$ cat src/rtl/comb_mac4_if.sv
// Bundle between the feature/weight source and the comb_mac4 combination stage.
// No latency of its own; carries beat inputs and the per-vector lane results.
// No backpressure: valid_in qualifies beats and ready_out is a one-cycle strobe.
interface comb_mac4_if #(
  parameter int DATA_W = 8,
  parameter int K_LEN  = 16
);
  localparam int CNT_W = (K_LEN > 1) ? $clog2(K_LEN) : 1;

  logic                     clear;
  logic                     valid_in;
  logic signed [DATA_W-1:0] feat;
  logic signed [DATA_W-1:0] w0;
  logic signed [DATA_W-1:0] w1;
  logic signed [DATA_W-1:0] w2;
  logic signed [DATA_W-1:0] w3;
  logic signed [16:0]       out0;
  logic signed [16:0]       out1;
  logic signed [16:0]       out2;
  logic signed [16:0]       out3;
  logic                     ready_out;
  logic                     sat;
  logic [CNT_W-1:0]         beat_cnt;

  // Upstream side: drives beats, observes results
  modport master (
    output clear, valid_in, feat, w0, w1, w2, w3,
    input  out0, out1, out2, out3, ready_out, sat, beat_cnt
  );

  // Combination stage side
  modport slave (
    input  clear, valid_in, feat, w0, w1, w2, w3,
    output out0, out1, out2, out3, ready_out, sat, beat_cnt
  );
endinterface

$ cat src/rtl/comb_mac4.sv
// 4-lane MAC: feat*w_i accumulated over K_LEN beats, then >>>SHIFT and clamped to s17.
// Latency: last beat sampled at edge n -> ready_out and new out0..3 after edge n+1.
// No backpressure; clear flushes the partial vector. Macro COMB_ROUND_EN: round half up before the shift.
module comb_mac4 #(
  parameter int DATA_W = 8,
  parameter int K_LEN  = 16,
  parameter int ACC_W  = 32,
  parameter int SHIFT  = 4
) (
  input  logic         clk,
  input  logic         rst,
  comb_mac4_if.slave   bus
);
  localparam int CNT_W = (K_LEN > 1) ? $clog2(K_LEN) : 1;
  localparam int PW    = 2 * DATA_W;
  localparam logic [CNT_W-1:0] CNT_LAST = CNT_W'(K_LEN - 1);
  // Half-LSB of the shifted result, added in ACC_W+1 bits so it cannot overflow
  localparam logic signed [ACC_W:0] RND_ADD =
    (SHIFT > 0) ? ((ACC_W + 1)'(1) << ((SHIFT > 0) ? SHIFT - 1 : 0)) : '0;
  localparam logic signed [ACC_W:0] SAT_MAX = (ACC_W + 1)'(65535);
  localparam logic signed [ACC_W:0] SAT_MIN = (ACC_W + 1)'(-65536);

  logic signed [DATA_W-1:0] w [4];
  assign w[0] = bus.w0;
  assign w[1] = bus.w1;
  assign w[2] = bus.w2;
  assign w[3] = bus.w3;

  logic [CNT_W-1:0]        cnt_q, cnt_d;
  logic                    p_valid_q, p_valid_d;
  logic                    p_last_q, p_last_d;
  logic signed [PW-1:0]    prod_q [4];
  logic signed [PW-1:0]    prod_d [4];
  logic signed [ACC_W-1:0] acc_q [4];
  logic signed [ACC_W-1:0] acc_d [4];
  logic signed [ACC_W-1:0] sum [4];
  logic signed [ACC_W:0]   scaled [4];
  logic signed [16:0]      sat_val [4];
  logic [3:0]              clamp;
  logic signed [16:0]      out_q [4];
  logic signed [16:0]      out_d [4];
  logic                    ready_q, ready_d;
  logic                    sat_q, sat_d;

  // Per-lane running sum, scaling and clamp to the signed 17-bit range
  always_comb begin
    for (int i = 0; i < 4; i++) begin
      sum[i] = acc_q[i] + ACC_W'(prod_q[i]);
`ifdef COMB_ROUND_EN
      scaled[i] = ($signed({sum[i][ACC_W-1], sum[i]}) + RND_ADD) >>> SHIFT;
`else
      scaled[i] = $signed({sum[i][ACC_W-1], sum[i]}) >>> SHIFT;
`endif
      clamp[i]   = 1'b0;
      sat_val[i] = scaled[i][16:0];
      if (scaled[i] > SAT_MAX) begin
        sat_val[i] = 17'h0FFFF;
        clamp[i]   = 1'b1;
      end else if (scaled[i] < SAT_MIN) begin
        sat_val[i] = 17'h10000;
        clamp[i]   = 1'b1;
      end
    end
  end

  // Next state: product stage, accumulate stage, end-of-vector output; clear wins over both
  always_comb begin
    cnt_d     = cnt_q;
    p_valid_d = 1'b0;
    p_last_d  = p_last_q;
    prod_d    = prod_q;
    acc_d     = acc_q;
    out_d     = out_q;
    ready_d   = 1'b0;
    sat_d     = sat_q;
    if (bus.clear) begin
      cnt_d = '0;
      for (int i = 0; i < 4; i++) acc_d[i] = '0;
    end else begin
      if (bus.valid_in) begin
        p_valid_d = 1'b1;
        p_last_d  = (cnt_q == CNT_LAST);
        cnt_d     = (cnt_q == CNT_LAST) ? '0 : cnt_q + CNT_W'(1);
        for (int i = 0; i < 4; i++) prod_d[i] = PW'(bus.feat) * PW'(w[i]);
      end
      if (p_valid_q) begin
        if (p_last_q) begin
          for (int i = 0; i < 4; i++) begin
            acc_d[i] = '0;
            out_d[i] = sat_val[i];
          end
          sat_d   = |clamp;
          ready_d = 1'b1;
        end else begin
          acc_d = sum;
        end
      end
    end
  end

  // State registers with asynchronous reset
  always_ff @(posedge clk or posedge rst) begin
    if (rst) begin
      cnt_q     <= '0;
      p_valid_q <= 1'b0;
      p_last_q  <= 1'b0;
      ready_q   <= 1'b0;
      sat_q     <= 1'b0;
      for (int i = 0; i < 4; i++) begin
        prod_q[i] <= '0;
        acc_q[i]  <= '0;
        out_q[i]  <= '0;
      end
    end else begin
      cnt_q     <= cnt_d;
      p_valid_q <= p_valid_d;
      p_last_q  <= p_last_d;
      ready_q   <= ready_d;
      sat_q     <= sat_d;
      prod_q    <= prod_d;
      acc_q     <= acc_d;
      out_q     <= out_d;
    end
  end

  assign bus.out0      = out_q[0];
  assign bus.out1      = out_q[1];
  assign bus.out2      = out_q[2];
  assign bus.out3      = out_q[3];
  assign bus.ready_out = ready_q;
  assign bus.sat       = sat_q;
  assign bus.beat_cnt  = cnt_q;
endmodule

$ cat src/flat_wrapper.sv
// flat-port wrapper written by rule: the top's interface ports become plain ports
module comb_mac4_flat 
#(
  parameter int DATA_W = 8,
  parameter int K_LEN  = 16,
  parameter int ACC_W  = 32,
  parameter int SHIFT  = 4
)
  (clk, rst, bus_clear, bus_valid_in, bus_feat, bus_w0, bus_w1, bus_w2, bus_w3, bus_out0, bus_out1, bus_out2, bus_out3, bus_ready_out, bus_sat, bus_beat_cnt);
  comb_mac4_if #(.DATA_W(DATA_W), .K_LEN(K_LEN)) bus_i ();
  input  logic clk;
  input  logic rst;
  input wire logic [$bits(bus_i.clear)-1:0] bus_clear;
  input wire logic [$bits(bus_i.valid_in)-1:0] bus_valid_in;
  input wire logic [$bits(bus_i.feat)-1:0] bus_feat;
  input wire logic [$bits(bus_i.w0)-1:0] bus_w0;
  input wire logic [$bits(bus_i.w1)-1:0] bus_w1;
  input wire logic [$bits(bus_i.w2)-1:0] bus_w2;
  input wire logic [$bits(bus_i.w3)-1:0] bus_w3;
  output wire logic [$bits(bus_i.out0)-1:0] bus_out0;
  output wire logic [$bits(bus_i.out1)-1:0] bus_out1;
  output wire logic [$bits(bus_i.out2)-1:0] bus_out2;
  output wire logic [$bits(bus_i.out3)-1:0] bus_out3;
  output wire logic [$bits(bus_i.ready_out)-1:0] bus_ready_out;
  output wire logic [$bits(bus_i.sat)-1:0] bus_sat;
  output wire logic [$bits(bus_i.beat_cnt)-1:0] bus_beat_cnt;
  assign bus_i.clear = bus_clear;
  assign bus_i.valid_in = bus_valid_in;
  assign bus_i.feat = bus_feat;
  assign bus_i.w0 = bus_w0;
  assign bus_i.w1 = bus_w1;
  assign bus_i.w2 = bus_w2;
  assign bus_i.w3 = bus_w3;
  assign bus_out0 = bus_i.out0;
  assign bus_out1 = bus_i.out1;
  assign bus_out2 = bus_i.out2;
  assign bus_out3 = bus_i.out3;
  assign bus_ready_out = bus_i.ready_out;
  assign bus_sat = bus_i.sat;
  assign bus_beat_cnt = bus_i.beat_cnt;
  comb_mac4 #(.DATA_W(DATA_W), .K_LEN(K_LEN), .ACC_W(ACC_W), .SHIFT(SHIFT)) u_core (.clk(clk), .rst(rst), .bus(bus_i));
endmodule
$ cat config.mk
export PLATFORM = ihp-sg13g2
export DESIGN_NAME = comb_mac4_flat
export DESIGN_NICKNAME = d
export VERILOG_FILES = /design/src/rtl/comb_mac4_if.sv /design/src/rtl/comb_mac4.sv /design/src/flat_wrapper.sv
export SDC_FILE = /design/constraint.sdc
export NUM_CORES = 1
export LEC_CHECK = 0
export BUFFER_PORTS_ARGS = -buffer_cell sg13g2_buf_2
export CORE_MARGIN = 20
export CORE_UTILIZATION = 70
export CTS_CLUSTER_SIZE = 7
export DETAILED_ROUTE_END_ITERATION = 10
export PLACE_DENSITY = 0.9
export SLEW_MARGIN = 5
export SYNTH_ARGS = -nofsm -noshare
export SYNTH_HDL_FRONTEND = slang
export SYNTH_SLANG_ARGS = --single-unit
$ cat constraint.sdc
create_clock -name clk -period 10.8 [get_ports clk]
set_input_delay 1.08 -clock clk [delete_from_list [all_inputs] [get_ports clk]]
set_output_delay 1.08 -clock clk [all_outputs]
set_load 0.02 [all_outputs]
==> results of run 1 <==
-- cell type report --
class	instances	share of cell area
Multi-Input combinational cell	3328	0.630
Clock buffer	50	0.0390
Timing Repair Buffer	440	0.0640
Inverter	202	0.0207
Sequential cell	268	0.247
-- cells in the final DEF (no fill, tap or decap), drive strengths merged, types with 23 or more instances in the layout --
| cell | netlist | routed |
|---|---|---|
| o21ai | 523 | 523 |
| nand4 | 52 | 52 |
| nor2b | 68 | 68 |
| nand3 | 95 | 95 |
| a21oi | 261 | 261 |
| xnor2 | 468 | 468 |
| nor4 | 30 | 30 |
| xor2 | 144 | 144 |
| nand2 | 630 | 630 |
| nand3b | 23 | 23 |
| a221oi | 34 | 34 |
| buf | 547 | 490 |
| nor3 | 89 | 89 |
| nand2b | 90 | 90 |
| mux2 | 32 | 32 |
| and2 | 93 | 93 |
| or2 | 77 | 77 |
| a22oi | 177 | 177 |
| inv | 202 | 202 |
| nor2 | 314 | 314 |
| dfrbpq | 268 | 268 |
| a21o | 78 | 78 |
-- kinds of logic (layout without fill, tap and decap cells) --
kind of cell    Yosys count  in the layout  synth area share
simple gates           1611           1611             0.253
compound gates         1073           1073             0.200
buf+inv                 749            692             0.121
xor+xnor                612            612             0.168
flops                   268            268             0.248
mux                      32             32            0.0110
-- registers in the layout (all words and copies together) (netlist names) --
register	cells
u_core.acc_q	128
u_core.prod_q	64
u_core.bus.out0	17
u_core.bus.out1	17
u_core.bus.out2	17
u_core.bus.out3	17
u_core.bus.beat_cnt	4
u_core.bus.ready_out	1
u_core.bus.sat	1
u_core.p_last_q	1
u_core.p_valid_q	1
-- Yosys cell counts (all sizes together), types with 89 or more instances --
cell type  number
nand2         630
nor3           89
xor2          144
o21ai         523
nand2b         90
and2           93
a21oi         261
dfrbpq        268
nand3          95
a22oi         177
xnor2         468
inv           202
buf           547
nor2          314
-- layer usage --
| layer | track usage | part of all wire |
|---|---|---|
| Metal5 | 0 | 0.00097 |
| Metal2 | 0.326 | 0.49 |
| Metal4 | 0.00369 | 0.066 |
| Metal3 | 0.209 | 0.44 |
-- worst register-to-register path: cells and delay by family (launching register included) --
| kind | cells | stage delay, ns |
|---|---|---|
| buffers and inverters | 2 | 0.27 |
| AO/OA/AOI/OAI | 10 | 1.47 |
| XOR/XNOR | 1 | 0.16 |
| flip-flops | 1 | 0.23 |
| AND/OR/NAND/NOR | 7 | 1.52 |
-- how the worst min path moves through the flow --
stage / slack, ns / startpoint / end / depth (start not counted)
2_1_floorplan: 0.26 / u_core.prod_q[35] / u_core.prod_q[35] / 2
3_3_place_gp: 0.27 / u_core.bus.out0[14] / u_core.bus.out0[14] / 2
3_5_place_dp: 0.28 / u_core.bus.out0[5] / u_core.bus.out0[5] / 2
4_1_cts: 0.28 / u_core.bus.out0[5] / u_core.bus.out0[5] / 2
5_1_grt: 0.30 / u_core.bus.out0[4] / u_core.bus.out0[4] / 2
6_report: 0.28 / u_core.bus.out0[5] / u_core.bus.out0[5] / 2
-- where the power goes --
part           internal (mW)  total (mW)  switching [mW]
registers               1.60        1.77           0.166
clock network          0.610       0.915           0.304
logic                  0.849        2.17            1.32
total                   3.06        4.85            1.79
-- metrics by stage --
stage | total power, mW | hold WS (ns) | utilization | setup slack [ns]
floorplan | 3.59 | 0.262 | - | 4.99
global placement | 3.80 | 0.273 | 0.683 | 6.34
detailed placement | 3.88 | 0.276 | 0.683 | 6.18
CTS | 4.82 | 0.283 | 0.711 | 6.53
global route | 5.13 | 0.298 | 0.711 | 6.15
finish | 4.85 | 0.280 | 0.711 | 6.40
==> metrics.txt, run 1 <==
max_slew headroom=0.776; Max Cap Viol=0; Critical Path RT=10.98 ns; drt first pass iters=5; clock latency at the later pin of the worst-skew pair=0.31 ns; GRT Total Usage=0.132; vias in the first global route=27000; Clock Tree Root=buf_8; initial core utilization=0.708; CTS H-Tree Depth=3; Netlist Area Pre-Place=53000 µm²; placed cells=4238; cts repair resizes=0; Die Wd=315 µm; fin cells=4288; wire length per cell=24.1 µm; Leakage=1650 nW; #FFs+latches synth=268; DRT Metal2 WL=50900 µm; I/O Buffers=117; Synth Instances=4345; kind of start point of the critical path=primary input; Post-DRT Antenna Nets=0; row cnt=72; family with the most delay on the worst path=compound AO/OA/AOI/OAI gates; CP max FO=8; FF-to-FF End=u_core.bus.sat; Tmin final=4.40 ns; CP bufs+invs=5; share of cells above drive strength 1=0.0464; Final #Nets=4332; Hold Vio Cnt, Final=0; clk buf depth=3; WP data arrival=4.58 ns; die area=99400 µm²; Distinct cells, synth=38; Via density=6.67; worst reg2reg startpoint=u_core.prod_q[32]; Multi-input gate area=33500 µm²; Core Area=74900 µm²; pin count of the biggest net entering global routing=9; io pins=118; Synth area leader=dfrbpq_1; Post-CTS Hold Fix Bufs=0; initial antenna violation count=0; fin. max-slew vios=0; WL final=103000 µm; CP endpoint=u_core.prod_q[30]; post-synth net total=4389; Max stage delay on crit path=0.44 ns; Peak VDD IR=0.00266 V; postcts setup bufs=0; synth-to-layout area growth=0.339%; Main synth FF type=dfrbpq_1; Total Neg Setup Slack=0 ns; Metal4 routed WL=6840 µm; Ys Warns=1; CTS tree=done; crit path cell chain=buf_2 > buf_1 > buf_1 > buf_1 > buf_1 > nand3b_1 > a22oi_1 > xnor2_1 > nor2b_1 > nor2_1 > o21ai_1 > o21ai_1 > o21ai_1 > a21oi_2 > o21ai_1 > a221oi_1 > nand2_1 > a21oi_1 > o21ai_1 > nand3_1 > a221oi_1 > nor3_1 > xnor2_1 > o21ai_1; Setup crit start=bus_feat[2]; actual slew at the worst max-slew pin=0.562 ns; Die Y=315 µm; Vias=28600; Yosys top cell area share=0.248; pwr dens=91.2 nW/µm²; # diodes=0; 1st-iter DRT viols=1886; Synth area leaders=dfrbpq_1 25%, xnor2_1 13%, o21ai_1 9.0%; Final Cycle Share=0.408; worst reg2reg path depth=20; clock slew at reported path FFs=0.02 ns; unrepaired setup endpoints after global routing=no; Placer Congestion=0.519; syn avg cell area=12.2 µm²; Metal3 routed WL=45400 µm; Final setup viols=0; hold crit path type=register to register; Seq/Total Area, Yosys=0.248; tapcell count=0; Fmax achieved=0.227 GHz; Sink Count=268; final clock skew=0.0142 ns; dpl cell area=51100 µm²; FILL cells=3663; total grt overflow=0; type of element capturing the critical path=register; crit path kind=primary input to register; Reg2Reg Setup Slack=7.01 ns; status=completed; Reg area=13100 µm²; Slowest-stage cell, CP=a221oi_1; final instance area=53200 µm²; CP most frequent cell=o21ai_1; first-pass GRT wire length=166000 µm; Remaining DRCs=0; CTS Buf Count=48; Final HPWL DP=80300 µm; max-fanout violation count=0; Worst path depth=24
(Power assumes the default switching activity.)
==> inputs of run 2 (changes only) <==
Settings changed: ABC_AREA set to 1, CORE_UTILIZATION 70 to 58, PLACE_DENSITY 0.9 to 0.8.
Clock period 10.8 ns to 4 ns, I/O delays scaled along.
==> metrics.txt, run 2 <==
status=completed; Core Area=81600 µm² (+9.1%); crit path kind=register to register; row cnt=75 (+4.2%); Final Cycle Share=0.781; worst reg2reg startpoint=u_core.acc_q[97]; #FFs+latches synth=268 (unchanged); pwr dens=275 nW/µm² (+200%); type of element capturing the critical path=register; Die Wd=328 µm (+4.1%); share of cells above drive strength 1=0.0700 (+0.0236); Main synth FF type=dfrbpq_1; Final HPWL DP=70200 µm (-13%); CP bufs+invs=2 (-3); hold_ws=0.281 ns (+0.00120 ns); most frequent cells in the layout=857 x nand2_1, 494 x inv_1, 414 x xnor2_1; final clock skew=0.0109 ns (-0.00334 ns); Netlist Area Pre-Place=48200 µm² (-9.1%); io pins=118 (unchanged); die area=108000 µm² (+8.4%); actual slew at the worst max-slew pin=0.354 ns (-0.208 ns); cts repair resizes=0 (unchanged); top flop regs=u_core.acc_q x128, u_core.prod_q x64; Max stage delay on crit path=0.22 ns (-0.22 ns); Critical Path RT=4.14 ns (-6.84 ns); clock latency at the later pin of the worst-skew pair=0.27 ns (-0.04 ns); CTS H-Tree Depth=3 (unchanged); Largest Register=u_core.acc_q; post-synth net total=4078 (-7.1%); Post-DRT Antenna Nets=0 (unchanged); unrepaired setup endpoints after global routing=no; Via density=5.69 (-15%); Slowest-stage cell, CP=buf_1; Tmin final=3.12 ns; CP most frequent cell=nand2_1; Peak VDD IR=0.00704 V (+160%); Setup crit start=u_core.acc_q[97]; CP max FO=8 (unchanged); Sink Count=268 (unchanged); max-fanout violation count=0 (unchanged); Hold Vio Cnt, Final=0 (unchanged); WL final=85800 µm (-17%); Final #Nets=4245 (-2.0%); clk buf depth=3 (unchanged); placed cells=4151 (-2.1%); clock slew at reported path FFs=0.02 ns (about the same); wire length per cell=20.4 µm (-15%); max_slew headroom=0.859 (+0.0831); drt first pass iters=5 (unchanged); initial core utilization=0.590 (-0.118); WP data arrival=3.26 ns (-1.32 ns); 1st-iter DRT viols=1058 (-44%); final core occ=0.616 (-0.0947); postcts setup bufs=0 (unchanged); Setup WS post-layout=0.877 ns (-5.52 ns); CTS Buf Count=48 (unchanged); I/O Buffers=117 (unchanged); Largest register FFs=128 (unchanged); Synth area leaders=dfrbpq_1 27%, nand2_1 13%, xnor2_1 12%; Remaining DRCs=0 (unchanged); fin. max-slew vios=0 (unchanged); Seq/Total Area, Yosys=0.272 (+0.0248); kind of start point of the critical path=register; Synth area leader=dfrbpq_1; Clock Tree Root=buf_16; commonest non-fill, non-tap cell in the layout=nand2_1; Total Neg Setup Slack=0 ns (unchanged); Distinct cells, synth=31 (-18%); GRT Total Usage=0.103 (-0.0289); FILL cells=4606 (+26%); fin cells=4201 (-2.0%); Post-CTS Hold Fix Bufs=0 (unchanged); CTS tree=done; most common cell in the netlist=nand2_1; initial antenna violation count=0 (unchanged); vias in the first global route=23600 (-12%); total grt overflow=0 (unchanged); Final setup viols=0 (unchanged); syn avg cell area=11.9 µm² (-2.1%); synth-to-layout area growth=4.38%; Yosys top cell area share=0.272 (+0.0248); Reg2Reg Setup Slack=0.88 ns (-6.13 ns); pre-CTS setup slack=0.742 ns (-5.44 ns); Synth Instances=4034 (-7.2%); Ys Warns=1 (unchanged); first-pass GRT wire length=139000 µm (-16%); Placer Congestion=0.493 (-5.0%); hold_sp=u_core.acc_q[96]; # diodes=0 (unchanged); most frequent cells after synthesis=857 x nand2_1, 495 x inv_1, 414 x xnor2_1, 413 x nor2_1, 268 x dfrbpq_1; pin count of the biggest net entering global routing=9 (unchanged); Max Cap Viol=0 (unchanged); Die Y=328 µm (+4.1%); family with the most delay on the worst path=simple AND/OR/NAND/NOR gates; Vias=23900 (-16%); hold crit path type=register to register; tapcell count=0 (unchanged); Leakage=2190 nW (+33%); Fmax achieved=0.320 GHz
-- run 2: changes by cell type in the layout (fill, tap and decap cells not counted), sizes merged, moves of 37 or more --
cell | previous run | this run
and2 | 93 | 38
a22oi | 177 | 80
xnor2 | 468 | 414
inv | 202 | 502
nand4 | 52 | 4
or2 | 77 | 6
a21o | 78 | 41
nand2 | 630 | 959
nor3 | 89 | 39
buf | 490 | 367
o21ai | 523 | 259
xor2 | 144 | 239
nor2 | 314 | 416
-- run 2: final timing paths --
check,end,cells past startpoint
worst max-delay path,u_core.bus.out0[2],31
max in group asynchronous,u_core.acc_q[9],7
worst max register to register,u_core.bus.out0[2],31
worst min-delay path,u_core.acc_q[96],2
worst min register to register,u_core.acc_q[96],2
min in group asynchronous,u_core.bus.ready_out,2
-- run 2: stage by stage --
stage | total power [mW] | cell area, µm²
6_report | 13.8 | 50300
5_1_grt | 14.8 | 50300
4_1_cts | 13.8 | 50300
3_5_place_dp | 11.1 | 48000
3_3_place_gp | 11.0 | 48000
2_1_floorplan | 9.98 | 48200
-- run 2: cell families (layout without fill, tap and decap cells) --
kind of cell,Yosys count,count (layout),share of synthesized area
AOI/OAI and AO/OA,642,642,0.128
xor gates and xnor gates,653,653,0.197
buffers and inverters,702,869,0.113
DFF,268,268,0.272
and+or+nand+nor,1769,1769,0.290
-- run 2: cell type report --
class	instances	area (µm²)	area share
clock buffers	50	2270	0.0451
inverters	502	2760	0.0548
multi-input cells	3064	29600	0.589
flip-flops and latches	268	13100	0.261
repair buffers	317	2520	0.0501
-- run 2: per-layer routing --
metal	wire length, µm	GRT usage	vias to the layer above
Metal1	-	-	13000
Metal2	44600	0.250	10500
Metal3	38700	0.169	448
Metal4	2530	0.0000792	3
Metal5	36	0	-
-- run 2: where the power goes --
group / internal, mW / switching (mW)
clock: 1.82 / 0.857
combinational: 2.57 / 4.06
sequential: 4.24 / 0.280
-- run 2: worst min-delay path, cell delays in order (launching register included) --
cell and delay (ns):
dfrbpq_1 0.17, a21oi_1 0.05, nor2_1 0.03
==> inputs of run 3 (changes only) <==
Clock period 4 ns to 2.6 ns, I/O delays scaled along.
==> metrics.txt, run 3 (synthesized netlist as in run 2, its figures left out) <==
status=complete, but fails checks; violations in the final reports=negative setup slack; Final setup viols=52 (+52); FILL cells=3833 (-17%); pwr dens=423 nW/µm² (+54%); max_slew headroom=0.826 (-0.0330); Peak VDD IR=0.0256 V (+260%); synth-to-layout area growth=20.7%; share of cells above drive strength 1=0.125 (+0.0551); DRT Metal2 WL=53600 µm (+20%); Multi-input gate area=30400 µm² (+2.7%); type of element capturing the critical path=register; initial core utilization=0.590 (unchanged); Sink Count=268 (unchanged); Clock Tree Root=buf_16; wire length per cell=21.2 µm (+3.8%); CTS H-Tree Depth=3 (unchanged); Max Cap Viol=0 (unchanged); row cnt=75 (unchanged); hold crit path type=primary input to asynchronous set/reset pin; Tmin final=3.01 ns (-0.108 ns); Post-DRT Antenna Nets=0 (unchanged); # diodes=0 (unchanged); Core Area=81600 µm² (unchanged); Fmax achieved=0.332 GHz (+3.6%); GRT Total Usage=0.121 (+0.0186); die area=108000 µm² (unchanged); most frequent cells in the layout=898 x buf_1, 690 x nand2_1, 485 x inv_1; Remaining DRCs=0 (unchanged); 1st-iter DRT viols=1863 (+76%); Reg area=13200 µm² (+0.17%); Final #Nets=5055 (+19%); drt first pass iters=5 (unchanged); I/O Buffers=117 (unchanged); Die Y=328 µm (unchanged); Total Neg Setup Slack=-11.30 ns (-11.30 ns); Max stage delay on crit path=0.20 ns (-0.02 ns); Final Cycle Share=1.16 (+0.379); clock slew at reported path FFs=0.03 ns (about the same); actual slew at the worst max-slew pin=0.436 ns (+0.0827 ns); CTS Buf Count=48 (unchanged); Largest register FFs=128 (unchanged); placed cells=4701 (+13%); WL final=106000 µm (+24%); CTS tree=done; Post-CTS Hold Fix Bufs=0 (unchanged); Placer Congestion=0.494 (+0.20%); initial antenna violation count=0 (unchanged); Final HPWL DP=75900 µm (+8.1%); Critical Path RT=2.73 ns (-1.41 ns); unrepaired setup endpoints after global routing=yes; fin cells=5011 (+19%); io pins=118 (unchanged); crit path kind=register to register; top flop regs=u_core.acc_q x128, u_core.prod_q x64; fin. max-slew vios=0 (unchanged); Hold Vio Cnt, Final=0 (unchanged); max-fanout violation count=0 (unchanged); final clock skew=0.00745 ns (-0.00341 ns); Metal4 routed WL=10000 µm (+300%); Setup WS post-layout=-0.415 ns (-1.29 ns); Die Wd=328 µm (unchanged); final core occ=0.712 (+0.0962); pin count of the biggest net entering global routing=9 (unchanged); dpl cell area=52600 µm² (+9.5%); tapcell count=0 (unchanged); kind of start point of the critical path=register; Via density=5.68 (-0.32%); pre-CTS setup slack=-0.174 ns (-0.916 ns); total grt overflow=0 (unchanged); commonest non-fill, non-tap cell in the layout=buf_1; first-pass GRT wire length=163000 µm (+17%); vias in the first global route=26600 (+13%); Vias=28400 (+19%); Metal3 routed WL=42600 µm (+10%); CP most frequent cell=nand2_2; clk buf depth=3 (unchanged); Leakage=1880 nW (-14%); clock latency at the later pin of the worst-skew pair=0.27 ns (about the same); CP max FO=6 (-2); WP data arrival=3.14 ns (-0.12 ns); final instance area=58200 µm² (+16%); Slowest-stage cell, CP=dfrbpq_2; Largest Register=u_core.acc_q
-- run 3: repair_timing --
| action | 4_1_cts | 5_1_grt |
|---|---|---|
| endpoints found under the setup margin | 61 | 97 |
| setup buffers | 138 | 181 |
| pin swaps | 20 | 187 |
| gates resized for setup | 61 | 246 |
-- run 3: power by group --
part	switching, mW	internal (mW)
combinational	7.59	5.84
sequential	0.488	6.53
clock	1.34	2.79
total	9.42	15.2
-- run 3: area by class of cell --
type	instances	share of cell area
clock buffer	50	0.0390
inverter	502	0.0480
sequential	268	0.226
multi-input combinational	3064	0.523
timing repair buffer	1127	0.164
-- run 3: per-layer routing --
layer	up-vias	share of wire	track usage
Metal1	14600	-	-
Metal2	12500	0.50	0.302
Metal3	1309	0.40	0.182
Metal4	17	0.094	0.0153
Metal5	-	0.00079	0
-- run 3: final timing paths --
kind / start / end / slack, ns / cells after the start
worst max-delay path: u_core.acc_q[0] / u_core.bus.out3[7] / -0.41 / 32
worst min-delay path: rst / u_core.bus.out3[4] / 0.24 / 2
worst max register to register: u_core.acc_q[0] / u_core.bus.out3[7] / -0.41 / 32
worst min register to register: u_core.bus.out0[7] / u_core.bus.out0[7] / 0.29 / 2
max in group asynchronous: rst / u_core.acc_q[66] / 1.54 / 6
min in group clk: bus_valid_in / u_core.bus.beat_cnt[0] / 0.24 / 4
-- run 3: through the flow --
step	hold WS, ns	total power [mW]
2_1_floorplan	0.262	15.3
3_3_place_gp	0.271	18.0
3_5_place_dp	0.282	18.4
4_1_cts	0.192	23.0
5_1_grt	0.197	26.2
6_report	0.240	24.6
-- run 3: worst max-delay path, delay by kind of cell, from the launching register on --
family / cells / cell delay [ns]
flops: 1 / 0.20
buf+inv: 6 / 0.57
xor+xnor: 1 / 0.11
simple gates: 22 / 1.72
compound gates: 3 / 0.28
